<file path="config.mk">
export PLATFORM = asap7
export DESIGN_NAME = bcd_down_timer
export DESIGN_NICKNAME = d
export VERILOG_FILES = /design/src/rtl/bcd_down_timer.sv
export SDC_FILE = /design/constraint.sdc
export NUM_CORES = 1
export LEC_CHECK = 0
export BUFFER_PORTS_ARGS = -buffer_cell BUFx2_ASAP7_75t_R
export CAP_MARGIN = 20
export CELL_PAD_IN_SITES_DETAIL_PLACEMENT = 1
export CELL_PAD_IN_SITES_GLOBAL_PLACEMENT = 2
export CORE_MARGIN = 3
export CORE_UTILIZATION = 31
export CORNER = BC
export CTS_CLUSTER_SIZE = 16
export DETAILED_ROUTE_END_ITERATION = 10
export PLACE_DENSITY_LB_ADDON = 0.15
export SYNTH_ARGS = -nofsm -noshare
export SYNTH_HDL_FRONTEND = slang
export SYNTH_SLANG_ARGS = --single-unit
</file>
<file path="constraint.sdc">
# times in ps, capacitances in fF
create_clock -name clock -period 195 [get_ports clock]
set_input_delay 0 -clock clock [delete_from_list [all_inputs] [get_ports clock]]
set_output_delay 0 -clock clock [all_outputs]
set_load 5 [all_outputs]
</file>
<file path="src/rtl/bcd_down_timer.sv">
// Multi-digit BCD down-counter timer with load, auto-reload, pause,
// sticky fault and one-cycle terminal-count pulse.
module bcd_down_timer #(
    parameter int unsigned           DIGITS = 2,
    parameter logic [4*DIGITS-1:0]   PRESET = 8'h30
) (
    input  logic                  clock,
    input  logic                  reset,
    input  logic                  enable,
    input  logic                  pause,
    input  logic                  error,
    input  logic                  load,
    input  logic [4*DIGITS-1:0]   load_value,
    input  logic                  auto_reload,
    output logic [4*DIGITS-1:0]   bcd,
    output logic                  zero,
    output logic                  done,
    output logic                  running,
    output logic                  fault
);

    localparam int unsigned W = 4 * DIGITS;

    typedef enum logic [2:0] {
        S_IDLE,
        S_RUN,
        S_PAUSED,
        S_DONE,
        S_FAULT
    } state_t;

    state_t         state, state_nxt;
    logic [W-1:0]   count, count_nxt;
    logic [W-1:0]   reload, reload_nxt;
    logic           done_nxt;
    logic [W-1:0]   load_clamped;
    logic           go;

    // Saturate every decade above 9 down to 9.
    function automatic logic [W-1:0] bcd_clamp(input logic [W-1:0] v);
        logic [W-1:0] r;
        r = v;
        for (int unsigned i = 0; i < DIGITS; i++) begin
            if (v[4*i +: 4] > 4'd9) begin
                r[4*i +: 4] = 4'd9;
            end
        end
        return r;
    endfunction

    // Subtract one in BCD; a zero decade wraps to 9 and borrows upward.
    function automatic logic [W-1:0] bcd_dec(input logic [W-1:0] v);
        logic [W-1:0] r;
        logic         borrow;
        r      = v;
        borrow = 1'b1;
        for (int unsigned i = 0; i < DIGITS; i++) begin
            if (borrow) begin
                if (v[4*i +: 4] == 4'd0) begin
                    r[4*i +: 4] = 4'd9;
                end else begin
                    r[4*i +: 4] = v[4*i +: 4] - 4'd1;
                    borrow      = 1'b0;
                end
            end
        end
        return r;
    endfunction

    assign load_clamped = bcd_clamp(load_value);
    assign go           = enable & ~pause;
    assign bcd          = count;

    // State, count and registered status outputs.
    always_ff @(posedge clock) begin
        if (reset) begin
            state   <= S_IDLE;
            count   <= PRESET;
            reload  <= PRESET;
            done    <= 1'b0;
            zero    <= (PRESET == '0);
            running <= 1'b0;
            fault   <= 1'b0;
        end else begin
            state   <= state_nxt;
            count   <= count_nxt;
            reload  <= reload_nxt;
            done    <= done_nxt;
            zero    <= (count_nxt == '0);
            running <= (state_nxt == S_RUN);
            fault   <= (state_nxt == S_FAULT);
        end
    end

    // Next-state and next-count: error > load > pause > enable/count.
    always_comb begin
        state_nxt  = state;
        count_nxt  = count;
        reload_nxt = reload;
        done_nxt   = 1'b0;

        if (error) begin
            state_nxt = S_FAULT;
            count_nxt = '0;
        end else if (load) begin
            count_nxt  = load_clamped;
            reload_nxt = load_clamped;
            state_nxt  = (load_clamped == '0) ? S_DONE : S_IDLE;
        end else begin
            case (state)
                S_IDLE: begin
                    // A zero count can never run; park it as expired.
                    if (go) begin
                        state_nxt = (count == '0) ? S_DONE : S_RUN;
                    end
                end
                S_RUN: begin
                    if (count == '0) begin
                        // Auto-reload: zero is shown for exactly one cycle.
                        count_nxt = reload;
                        if (pause) begin
                            state_nxt = S_PAUSED;
                        end
                    end else if (pause) begin
                        state_nxt = S_PAUSED;
                    end else if (enable) begin
                        count_nxt = bcd_dec(count);
                        if (count == W'(1)) begin
                            done_nxt = 1'b1;
                            if (!auto_reload) begin
                                state_nxt = S_DONE;
                            end
                        end
                    end
                end
                S_PAUSED: begin
                    if (go) begin
                        state_nxt = S_RUN;
                    end
                end
                S_DONE: begin
                end
                S_FAULT: begin
                end
                default: begin
                    state_nxt = S_IDLE;
                end
            endcase
        end
    end

endmodule

</file>
==> results of run 1 <==
==> placed cells by master (no fill, tap or decap), types with 2 or more instances in the layout <==
| master | synthesis | final |
|---|---|---|
| DFFHQNx1 | 22 | 21 |
| OR3x1 | 7 | 6 |
| NAND2x1 | 8 | 8 |
| AND4x2 | 3 | 3 |
| OR2x2 | 2 | 2 |
| OA21x2 | 16 | 16 |
| BUFx2 | 3 | 44 |
| BUFx3 | 0 | 32 |
| NOR2x1 | 12 | 12 |
| AND2x2 | 7 | 7 |
| OR4x1 | 3 | 3 |
| NOR3x1 | 2 | 2 |
| AO21x1 | 6 | 6 |
| AOI211x1 | 2 | 2 |
| AND5x1 | 4 | 3 |
| AO32x1 | 2 | 2 |
| INVx2 | 2 | 3 |
| INVx1 | 25 | 24 |
| OAI21x1 | 2 | 2 |
| AOI21x1 | 5 | 5 |
| AND3x1 | 10 | 10 |
| AND4x1 | 2 | 2 |
| OA211x2 | 5 | 5 |
==> how the worst max path moves through the flow <==
| stage | cells after the start | startpoint | slack (ps) | to |
|---|---|---|---|---|
| 3_5_place_dp | 7 | bcd[1] | -19 | zero |
| 5_1_grt | 7 | bcd[0] | -21 | zero |
| 3_3_place_gp | 7 | bcd[0] | -15 | zero |
| 2_1_floorplan | 7 | bcd[1] | -27 | zero |
| 4_1_cts | 7 | bcd[0] | -16 | zero |
| 6_report | 7 | bcd[1] | -15 | zero |
==> stage by stage <==
stage / std cells / utilization, % / power [mW] / worst slack (ps) / setup TNS [ps]
3_3_place_gp: 266 / 41.9 / 0.278 / -14.7 / -42.6
2_1_floorplan: 160 / - / 0.246 / -27.1 / -50.1
6_report: 288 / 45.1 / 0.361 / -15.0 / -36.7
5_1_grt: 288 / 45.1 / 0.372 / -20.8 / -66.3
4_1_cts: 284 / 44.5 / 0.361 / -16.0 / -28.5
3_5_place_dp: 266 / 41.9 / 0.279 / -18.7 / -48.1
==> sequential cells by signal, summed over array words and instances, names as in the netlist <==
name	count
state	2
running	1
zero	1
bcd	8
fault	1
done	1
reload	8
==> cell families after synthesis <==
kind of cell,Yosys count
AND/OR/NAND/NOR,65
buffers and inverters,32
AO/OA/AOI/OAI,41
flip-flops,22
==> power groups by stage <==
stage | Sequential [mW] | Clock, mW | Combinational (mW)
after global routing | 0.183 | 0.0872 | 0.102
after global placement | 0.188 | 0 | 0.0895
after detailed placement | 0.189 | 0 | 0.0903
final | 0.182 | 0.0818 | 0.0972
after floorplan | 0.190 | 0 | 0.0562
after CTS | 0.182 | 0.0819 | 0.0966
==> metal layers <==
| layer | vias to the layer above | part of all wire [%] | GRT usage [%] |
|---|---|---|---|
| M7 | - | 0 | 0 |
| M6 | 0 | 0 | 0 |
| M5 | 0 | 3.4 | 1.02 |
| M4 | 13 | 9.5 | 1.71 |
| M3 | 54 | 46 | 6.85 |
| M2 | 904 | 41 | 7.55 |
| M1 | 702 | - | - |
==> repair_timing <==
action,4_1_cts,5_1_grt
hold buffers,13,1
pin swaps,12,7
gates cloned,0,0
hold endpoints to repair,15,1
endpoints found under the setup margin,5,6
setup buffers,1,3
resized for setup,3,0
==> cell type report <==
cell class | count | area (sq um)
Inverter | 28 | 1.31
Multi-Input combinational cell | 106 | 11.1
Fill cell | 447 | 32.3
Timing Repair Buffer | 72 | 5.72
Clock buffer | 4 | 0.292
Sequential cell | 22 | 6.43
Tap cell | 56 | 1.63
==> worst register-to-register path: cells and delay by family, from the launching register on <==
family	cells	stage delay (ps)
AO/OA/AOI/OAI	2	29
buffers and inverters	1	8
flip-flops	1	48
AND/OR/NAND/NOR	4	117
==> results.sh, run 1 <==
export IMPL_maxCapViolations=0
export IMPL_drv_slew=0
export IMPL_final_nets=248
export IMPL_worstHoldPathCells=4
export IMPL_worstHoldPathType="in2reg"
export IMPL_die_w_um=13.8
export IMPL_synth_comb_area_leader="simple AND/OR/NAND/NOR gates"
export IMPL_rsz0062_at_grt="yes"
export IMPL_rows=28
export IMPL_drive_gt1_share_pct=51.7
export IMPL_slew_headroom_pct=83.9
export IMPL_switching_share_pct=30.0
export IMPL_fmax_mhz=4760
export IMPL_dr_wl_m3_um=258
export IMPL_rr_startpoint="bcd[1]"
export IMPL_async_reset_ff_share_pct=0
export IMPL_numCtsBuffers=3
export IMPL_drc_errors=0
export IMPL_grt_max_degree=15
export IMPL_worstPathCellList="INVx2 -> OR4x1 -> OR3x4 -> OR2x2 -> AOI22x1 -> OA21x2 -> AND4x2"
export IMPL_ys_ff_latch=22
export IMPL_synthFlopType="DFFHQNx1"
export IMPL_r2r_slack_ps=-15
export IMPL_postSynthCellCount=160
export IMPL_via_per_inst=5.81
export IMPL_r2r_end="zero"
export IMPL_dieArea_sq_um=191
export IMPL_cp_slowest_cell="DFFHQNx1"
export IMPL_yosys_area_share_xor_xnor_pct=0
export IMPL_diodes=0
export IMPL_clock_sinks=22
export IMPL_crit_path_end_kind="flip-flop"
export IMPL_worstPathMaxFanout=4
export IMPL_synth_area_sq_um=19.0
export IMPL_gr_usage_all_layers_pct=3.54
export IMPL_status="finished, violations left"
export IMPL_finalSetupViolations=5
export IMPL_h_tree_depth=1
export IMPL_num_vias=1673
export IMPL_drt_total_wl_um=555
export IMPL_crit_buf_inv=1
export IMPL_worstSetupPathType="reg2reg"
export IMPL_synth_common_cells="25 x INVx1, 22 x DFFHQNx1, 16 x OA21x2"
export IMPL_comb_power_share_pct=26.9
export IMPL_first_pass_iters=6
export IMPL_seqPwrFrac_pct=50.4
export IMPL_required_ps=223
export IMPL_violations="negative setup slack"
export IMPL_core_region_area_sq_um=58.8
export IMPL_ant_nets=0
export IMPL_placed_area_sq_um=24.6
export IMPL_p_leak_nw=18.0
export IMPL_finClkSkew_ps=3.18
export IMPL_synth_top_cell_area_share_pct=33.7
export IMPL_synth_top_area_cell="DFFHQNx1"
export IMPL_gr_total_overflow=0
export IMPL_crit_family="simple AND/OR/NAND/NOR gates"
export IMPL_seq_area_frac_synth_pct=33.7
export IMPL_power_density_nw_per_um2=13600
export IMPL_hold_path_endpoint="state[1]"
export IMPL_clk_pin_slew_ps=29
export IMPL_synth_most_common_cell="INVx1"
export IMPL_fin_crit_ps=210
export IMPL_r2r_cells=7
export IMPL_hp_start="load_value[7]"
export IMPL_syn_to_final_growth_pct=39.4
export IMPL_grt_pass1_wl_um=883
export IMPL_root_buffer="BUFx2"
export IMPL_clock_path_buffers=2
export IMPL_design_area_sq_um=26.5
export IMPL_synth_compound_area_share_pct=24.2
export IMPL_first_global_vias=1728
export IMPL_synth_adder_area_share_pct=0
export IMPL_boundaryPins=27
export IMPL_p_switching_mw=0.108
export IMPL_clockPowerShare_pct=22.7
export IMPL_tightest_slew_ps=51.5
export IMPL_hold_viol=0
export IMPL_vdd_drop_max_mv=2.97
export IMPL_clk_latency_ps=36
export IMPL_m2_length_um=225
export IMPL_drt_iter0_markers=62
export IMPL_avgSynthCellArea_sq_um=0.119
export IMPL_yosys_area_share_simple_pct=33.4
export IMPL_fin_crit_sh_pct=108
export IMPL_cts_tree="done"
export IMPL_yosys_top_cells_area="DFFHQNx1 34%, OA21x2 8.6%, INVx1 5.8%, NOR2x1 5.5%, AND3x1 4.6%"
export IMPL_finalHoldWorstSlack_ps=0.553
export IMPL_cp_arrival_ps=238
export IMPL_wl_m4_um=53
export IMPL_hpwl_um=466
export IMPL_p_int_mw=0.253
export IMPL_synthesis_nets=175
export IMPL_gp_congestion=0.549
export IMPL_synthDistinctLibCells=32
export IMPL_cpPeakStageDelay_ps=48
export IMPL_wl_per_cell_um=1.93
export IMPL_yosys_warnings=1
export IMPL_die_h_um=13.8
export IMPL_start_kind="flip-flop"
export IMPL_layout_setup_ws_ps=-15.0
export IMPL_io_buffer_count=26
export IMPL_start_util_pct=32.3
Power figures use the tool's default switching activity.
==> run 2: changes to the inputs <==
--- a/config.mk
+++ b/config.mk
@@ -10,8 +10,9 @@
 export CELL_PAD_IN_SITES_DETAIL_PLACEMENT = 1
 export CELL_PAD_IN_SITES_GLOBAL_PLACEMENT = 2
 export CORE_MARGIN = 3
-export CORE_UTILIZATION = 31
+export CORE_UTILIZATION = 32
 export CORNER = BC
+export CTS_BUF_LIST = BUFx2_ASAP7_75t_R
 export CTS_CLUSTER_SIZE = 16
 export DETAILED_ROUTE_END_ITERATION = 10
 export PLACE_DENSITY_LB_ADDON = 0.15
==> run 2 against run 1 <==
- the run still ends with negative setup slack unresolved
- clock skew up 0.62 ps
- clock-buffer cell count unchanged
- critical path depth unchanged
- sequential share of layout area about the same
==> results.sh, run 2 (synthesis results as in run 1) <==
export IMPL_tightest_slew_ps=51.3
export IMPL_drt_iter0_markers=52
export IMPL_drive_gt1_share_pct=51.7
export IMPL_cts_tree="done"
export IMPL_layout_setup_ws_ps=-15.0
export IMPL_root_buffer="BUFx2"
export IMPL_syn_to_final_growth_pct=39.6
export IMPL_crit_path_frequent_cell="OA21x2"
export IMPL_worstHoldPathType="in2reg"
export IMPL_required_ps=222
export IMPL_drc_errors=0
export IMPL_m2_length_um=235
export IMPL_clock_sinks=22
export IMPL_fmax_mhz=4760
export IMPL_gr_total_overflow=0
export IMPL_boundaryPins=27
export IMPL_p_total_mw=0.360
export IMPL_gp_congestion=0.549
export IMPL_rows=27
export IMPL_vdd_drop_max_mv=3.05
export IMPL_power_density_nw_per_um2=13600
export IMPL_worstPathCellList="INVx1 -> AND3x1 -> AND5x1 -> OA21x2 -> OA21x2 -> OA21x2 -> AND4x2"
export IMPL_clock_path_buffers=2
export IMPL_diodes=0
export IMPL_cp_slowest_cell="DFFHQNx1"
export IMPL_numCtsBuffers=3
export IMPL_wl_per_cell_um=1.95
export IMPL_hpwl_um=465
export IMPL_worstPathMaxFanout=8
export IMPL_mostFrequentLayoutCells="45 x BUFx2, 30 x BUFx3, 24 x INVx1"
export IMPL_finalSetupViolations=5
export IMPL_cpPeakStageDelay_ps=42
export IMPL_clk_pin_slew_ps=29
export IMPL_final_nets=248
export IMPL_ant_nets=0
export IMPL_core_region_area_sq_um=55.9
export IMPL_utilization_pct=47.5
export IMPL_slew_headroom_pct=84.0
export IMPL_start_kind="flip-flop"
export IMPL_finClkSkew_ps=3.80
export IMPL_p_leak_nw=18.3
export IMPL_layout_commonest_cell="BUFx2"
export IMPL_first_global_vias=1745
export IMPL_worstSetupPathType="reg2reg"
export IMPL_crit_path_end_kind="flip-flop"
export IMPL_io_buffer_count=26
export IMPL_dr_wl_m3_um=257
export IMPL_rsz0062_at_grt="yes"
export IMPL_finalHoldWorstSlack_ps=1.29
export IMPL_h_tree_depth=1
export IMPL_drv_slew=0
export IMPL_gr_usage_all_layers_pct=3.63
export IMPL_die_w_um=13.7
export IMPL_fin_crit_sh_pct=108
export IMPL_cp_arrival_ps=237
export IMPL_first_pass_iters=4
export IMPL_fin_crit_ps=210
export IMPL_drt_total_wl_um=558
export IMPL_dieArea_sq_um=188
export IMPL_wl_m4_um=52
export IMPL_violations="negative setup slack"
export IMPL_die_h_um=13.7
export IMPL_via_per_inst=5.92
export IMPL_maxCapViolations=0
export IMPL_grt_pass1_wl_um=890
export IMPL_num_vias=1692
export IMPL_start_util_pct=34.0
export IMPL_clk_latency_ps=36
export IMPL_hold_viol=0
export IMPL_grt_max_degree=15
export IMPL_status="finished, violations left"
[run 2: cell types whose count changed in the layout (fill, tap and decap cells not counted)]
cell,before,now
AND2x2,7,6
AND2x4,1,2
BUFx3,32,30
BUFx2,44,45
BUFx6f,0,1
[run 2: where the power goes]
part | switching, mW | internal [mW]
clock network | 0.0533 | 0.0276
logic | 0.0499 | 0.0477
registers | 0.00454 | 0.177
[run 2: path summary, 6_finish.rpt]
path                            startpoint  cells after the start        end  slack [ps]
worst max register to register    state[0]                      7       zero         -15
worst min-delay path                enable                      3       done           1
worst min register to register   reload[7]                      1  reload[7]          43
worst max-delay path              state[0]                      7       zero         -15
[run 2: area by class of cell]
type                    instances  area, sq um
flip-flops and latches         22         6.43
inverters                      28         1.31
fillers                       421         29.3
well taps                      54         1.57
multi-input cells             106         11.2
clock buffers                   4        0.292
repair buffers                 72         5.76
[run 2: per-stage QoR]
stage	setup slack, ps	cells	setup TNS (ps)	cell area (sq um)
5_1_grt	-20.6	286	-62.5	26.6
2_1_floorplan	-27.1	160	-50.1	19.0
4_1_cts	-15.6	286	-27.4	26.4
3_5_place_dp	-19.8	264	-54.7	24.6
6_report	-15.0	286	-33.5	26.6
3_3_place_gp	-16.5	264	-44.3	24.6
[run 2: critical path: cells and delay by family (launching register included)]
kind	cells	cell delay, ps
AOI/OAI and AO/OA	3	50
buffers and inverters	1	11
DFF	1	42
and+or+nand+nor	3	96
[run 2: per-layer routing]
layer	track usage, %	share of wire, %	vias to the layer above
M6	0	0	0
M4	1.92	9.3	14
M3	7.06	46	54
M2	7.71	42	922
M1	-	-	702
M7	0	0	-
M5	0.837	2.2	0
[run 2: what timing repair did]
| action | CTS | global route |
|---|---|---|
| hold endpoints to repair | 15 | 0 |
| resized for setup | 3 | 2 |
| hold buffers | 15 | 0 |
| pin swaps | 12 | 6 |
| setup buffers | 3 | 0 |
| endpoints found under the setup margin | 5 | 6 |
==> run 3: changes to the inputs <==
==> config.mk (replaced) <==
export PLATFORM = asap7
export DESIGN_NAME = bcd_down_timer
export DESIGN_NICKNAME = d
export VERILOG_FILES = /design/src/rtl/bcd_down_timer.sv
export SDC_FILE = /design/constraint.sdc
export NUM_CORES = 1
export LEC_CHECK = 0
export BUFFER_PORTS_ARGS = -buffer_cell BUFx2_ASAP7_75t_R
export CAP_MARGIN = 20
export CORE_MARGIN = 3
export CORE_UTILIZATION = 50
export CORNER = BC
export CTS_CLUSTER_SIZE = 16
export DETAILED_ROUTE_END_ITERATION = 10
export PLACE_DENSITY_LB_ADDON = 0.15
export SKIP_CTS_REPAIR_TIMING = 1
export SYNTH_ARGS = -nofsm -noshare
export SYNTH_HDL_FRONTEND = slang
export SYNTH_SLANG_ARGS = --single-unit
==> run 3 against run 2 <==
- the run still ends with negative setup slack unresolved
- clock power down 2.6%
- clock skew up 0.35 ps
- total power down 1.3%
- clock-buffer cell count unchanged
- via count down 0.41%
- register-to-register slack worse by 3 ps
- critical path depth unchanged
- routed wire length down 16%
- utilization up 26 points
- largest power group unchanged
- highest routed layer unchanged
==> results.sh, run 3 (synthesis results as in run 1) <==
export IMPL_syn_to_final_growth_pct=33.9
export IMPL_power_density_nw_per_um2=14000
export IMPL_diodes=0
export IMPL_start_util_pct=55.0
export IMPL_grt_max_degree=15
export IMPL_clock_path_buffers=2
export IMPL_p_leak_nw=17.2
export IMPL_clk_latency_ps=36
export IMPL_first_global_vias=1514
export IMPL_hpwl_um=389
export IMPL_die_h_um=12.2
export IMPL_rows=21
export IMPL_fmax_mhz=4700
export IMPL_vdd_drop_max_mv=4.50
export IMPL_layout_commonest_cell="BUFx2"
export IMPL_gp_congestion=0.514
export IMPL_worstHoldPathType="in2reg"
export IMPL_hold_viol=0
export IMPL_root_buffer="BUFx2"
export IMPL_h_tree_depth=1
export IMPL_worstSetupPathType="reg2reg"
export IMPL_boundaryPins=27
export IMPL_crit_path_end_kind="flip-flop"
export IMPL_gr_total_overflow=0
export IMPL_clk_pin_slew_ps=29
export IMPL_drt_iter0_markers=34
export IMPL_core_region_area_sq_um=34.6
export IMPL_violations="negative setup slack"
export IMPL_layout_setup_ws_ps=-17.7
export IMPL_slew_headroom_pct=87.4
export IMPL_dieArea_sq_um=148
export IMPL_final_nets=240
export IMPL_post_place_ws_ps=-18.5
export IMPL_clock_sinks=22
export IMPL_finClkSkew_ps=4.15
export IMPL_fillerInstances=195
export IMPL_finalHoldWorstSlack_ps=1.55
export IMPL_grt_pass1_wl_um=711
export IMPL_fin_crit_ps=213
export IMPL_rsz0062_at_grt="yes"
export IMPL_fin_crit_sh_pct=109
export IMPL_gr_usage_all_layers_pct=3.62
export IMPL_maxCapViolations=0
export IMPL_ant_nets=0
export IMPL_mostFrequentLayoutCells="44 x BUFx2, 25 x INVx1, 24 x BUFx3"
export IMPL_drc_errors=0
export IMPL_num_vias=1685
export IMPL_finalSetupViolations=4
export IMPL_first_pass_iters=2
export IMPL_required_ps=222
export IMPL_drt_total_wl_um=470
export IMPL_cp_arrival_ps=240
export IMPL_drive_gt1_share_pct=50.0
export IMPL_wl_per_cell_um=1.77
export IMPL_cts_tree="done"
export IMPL_status="finished, violations left"
export IMPL_via_per_inst=6.33
export IMPL_die_w_um=12.2
export IMPL_drv_slew=0
export IMPL_start_kind="flip-flop"
export IMPL_worstPathMaxFanout=4
export IMPL_io_buffer_count=26
export IMPL_tightest_slew_ps=40.3
export IMPL_numCtsBuffers=3
-- run 3: cell types whose count changed in the layout (fill, tap and decap cells not counted) --
cell	before	now
BUFx2	45	44
BUFx3	30	24
BUFx6f	1	0
INVx2	3	2
AND3x1	10	9
AND3x2	0	1
INVx1	24	25
-- run 3: per-layer routing --
layer / wire, um / up-vias / GRT usage (%)
M7: 0 / - / 0
M6: 0 / 0 / 0
M5: 11 / 0 / 0.706
M4: 73 / 16 / 2.22
M3: 222 / 119 / 7.17
M2: 163 / 864 / 7.49
M1: - / 686 / -
-- run 3: worst paths after layout --
kind,start,end,slack [ps],depth (start not counted)
worst max register to register,bcd[1],zero,-18,7
worst min-delay path,load_value[0],state[1],2,4
worst min register to register,reload[7],reload[7],42,1
worst max-delay path,bcd[1],zero,-18,7
-- run 3: power by group --
part           switching, mW  leakage [nW]  internal [mW]
sequential           0.00465          3.54          0.177
clock                 0.0513         0.174         0.0276
combinational         0.0483          13.4         0.0466
-- run 3: through the flow --
| stage | cells | util, % | total power, mW | area, sq um | TNS [ps] |
|---|---|---|---|---|---|
| floorplan | 160 | - | 0.246 | 19.0 | -50.1 |
| global placement | 248 | 69.0 | 0.276 | 23.9 | -34.7 |
| detailed placement | 248 | 69.0 | 0.277 | 23.9 | -37.0 |
| CTS | 252 | 69.9 | 0.350 | 24.2 | -34.2 |
| global route | 266 | 73.6 | 0.366 | 25.5 | -49.0 |
| finish | 266 | 73.6 | 0.356 | 25.5 | -25.8 |
-- run 3: worst max-delay path, cell delays in order (launching register included) --
cell and delay [ps]:
DFFHQNx1 49, INVx2 7, OR4x1 35, OR4x1 29
AO32x1 22, AO32x1 26, NOR3x1 10, AND4x2 25
-- run 3: cell type report --
cell class                 count  area [sq um]  share of cell area (%)
inverter                      28          1.30                    5.10
clock buffer                   4         0.292                    1.15
tap                           42          1.22                    4.81
sequential                    22          6.43                    25.3
multi-input combinational    106          11.2                    44.0
timing repair buffer          64          5.02                    19.7
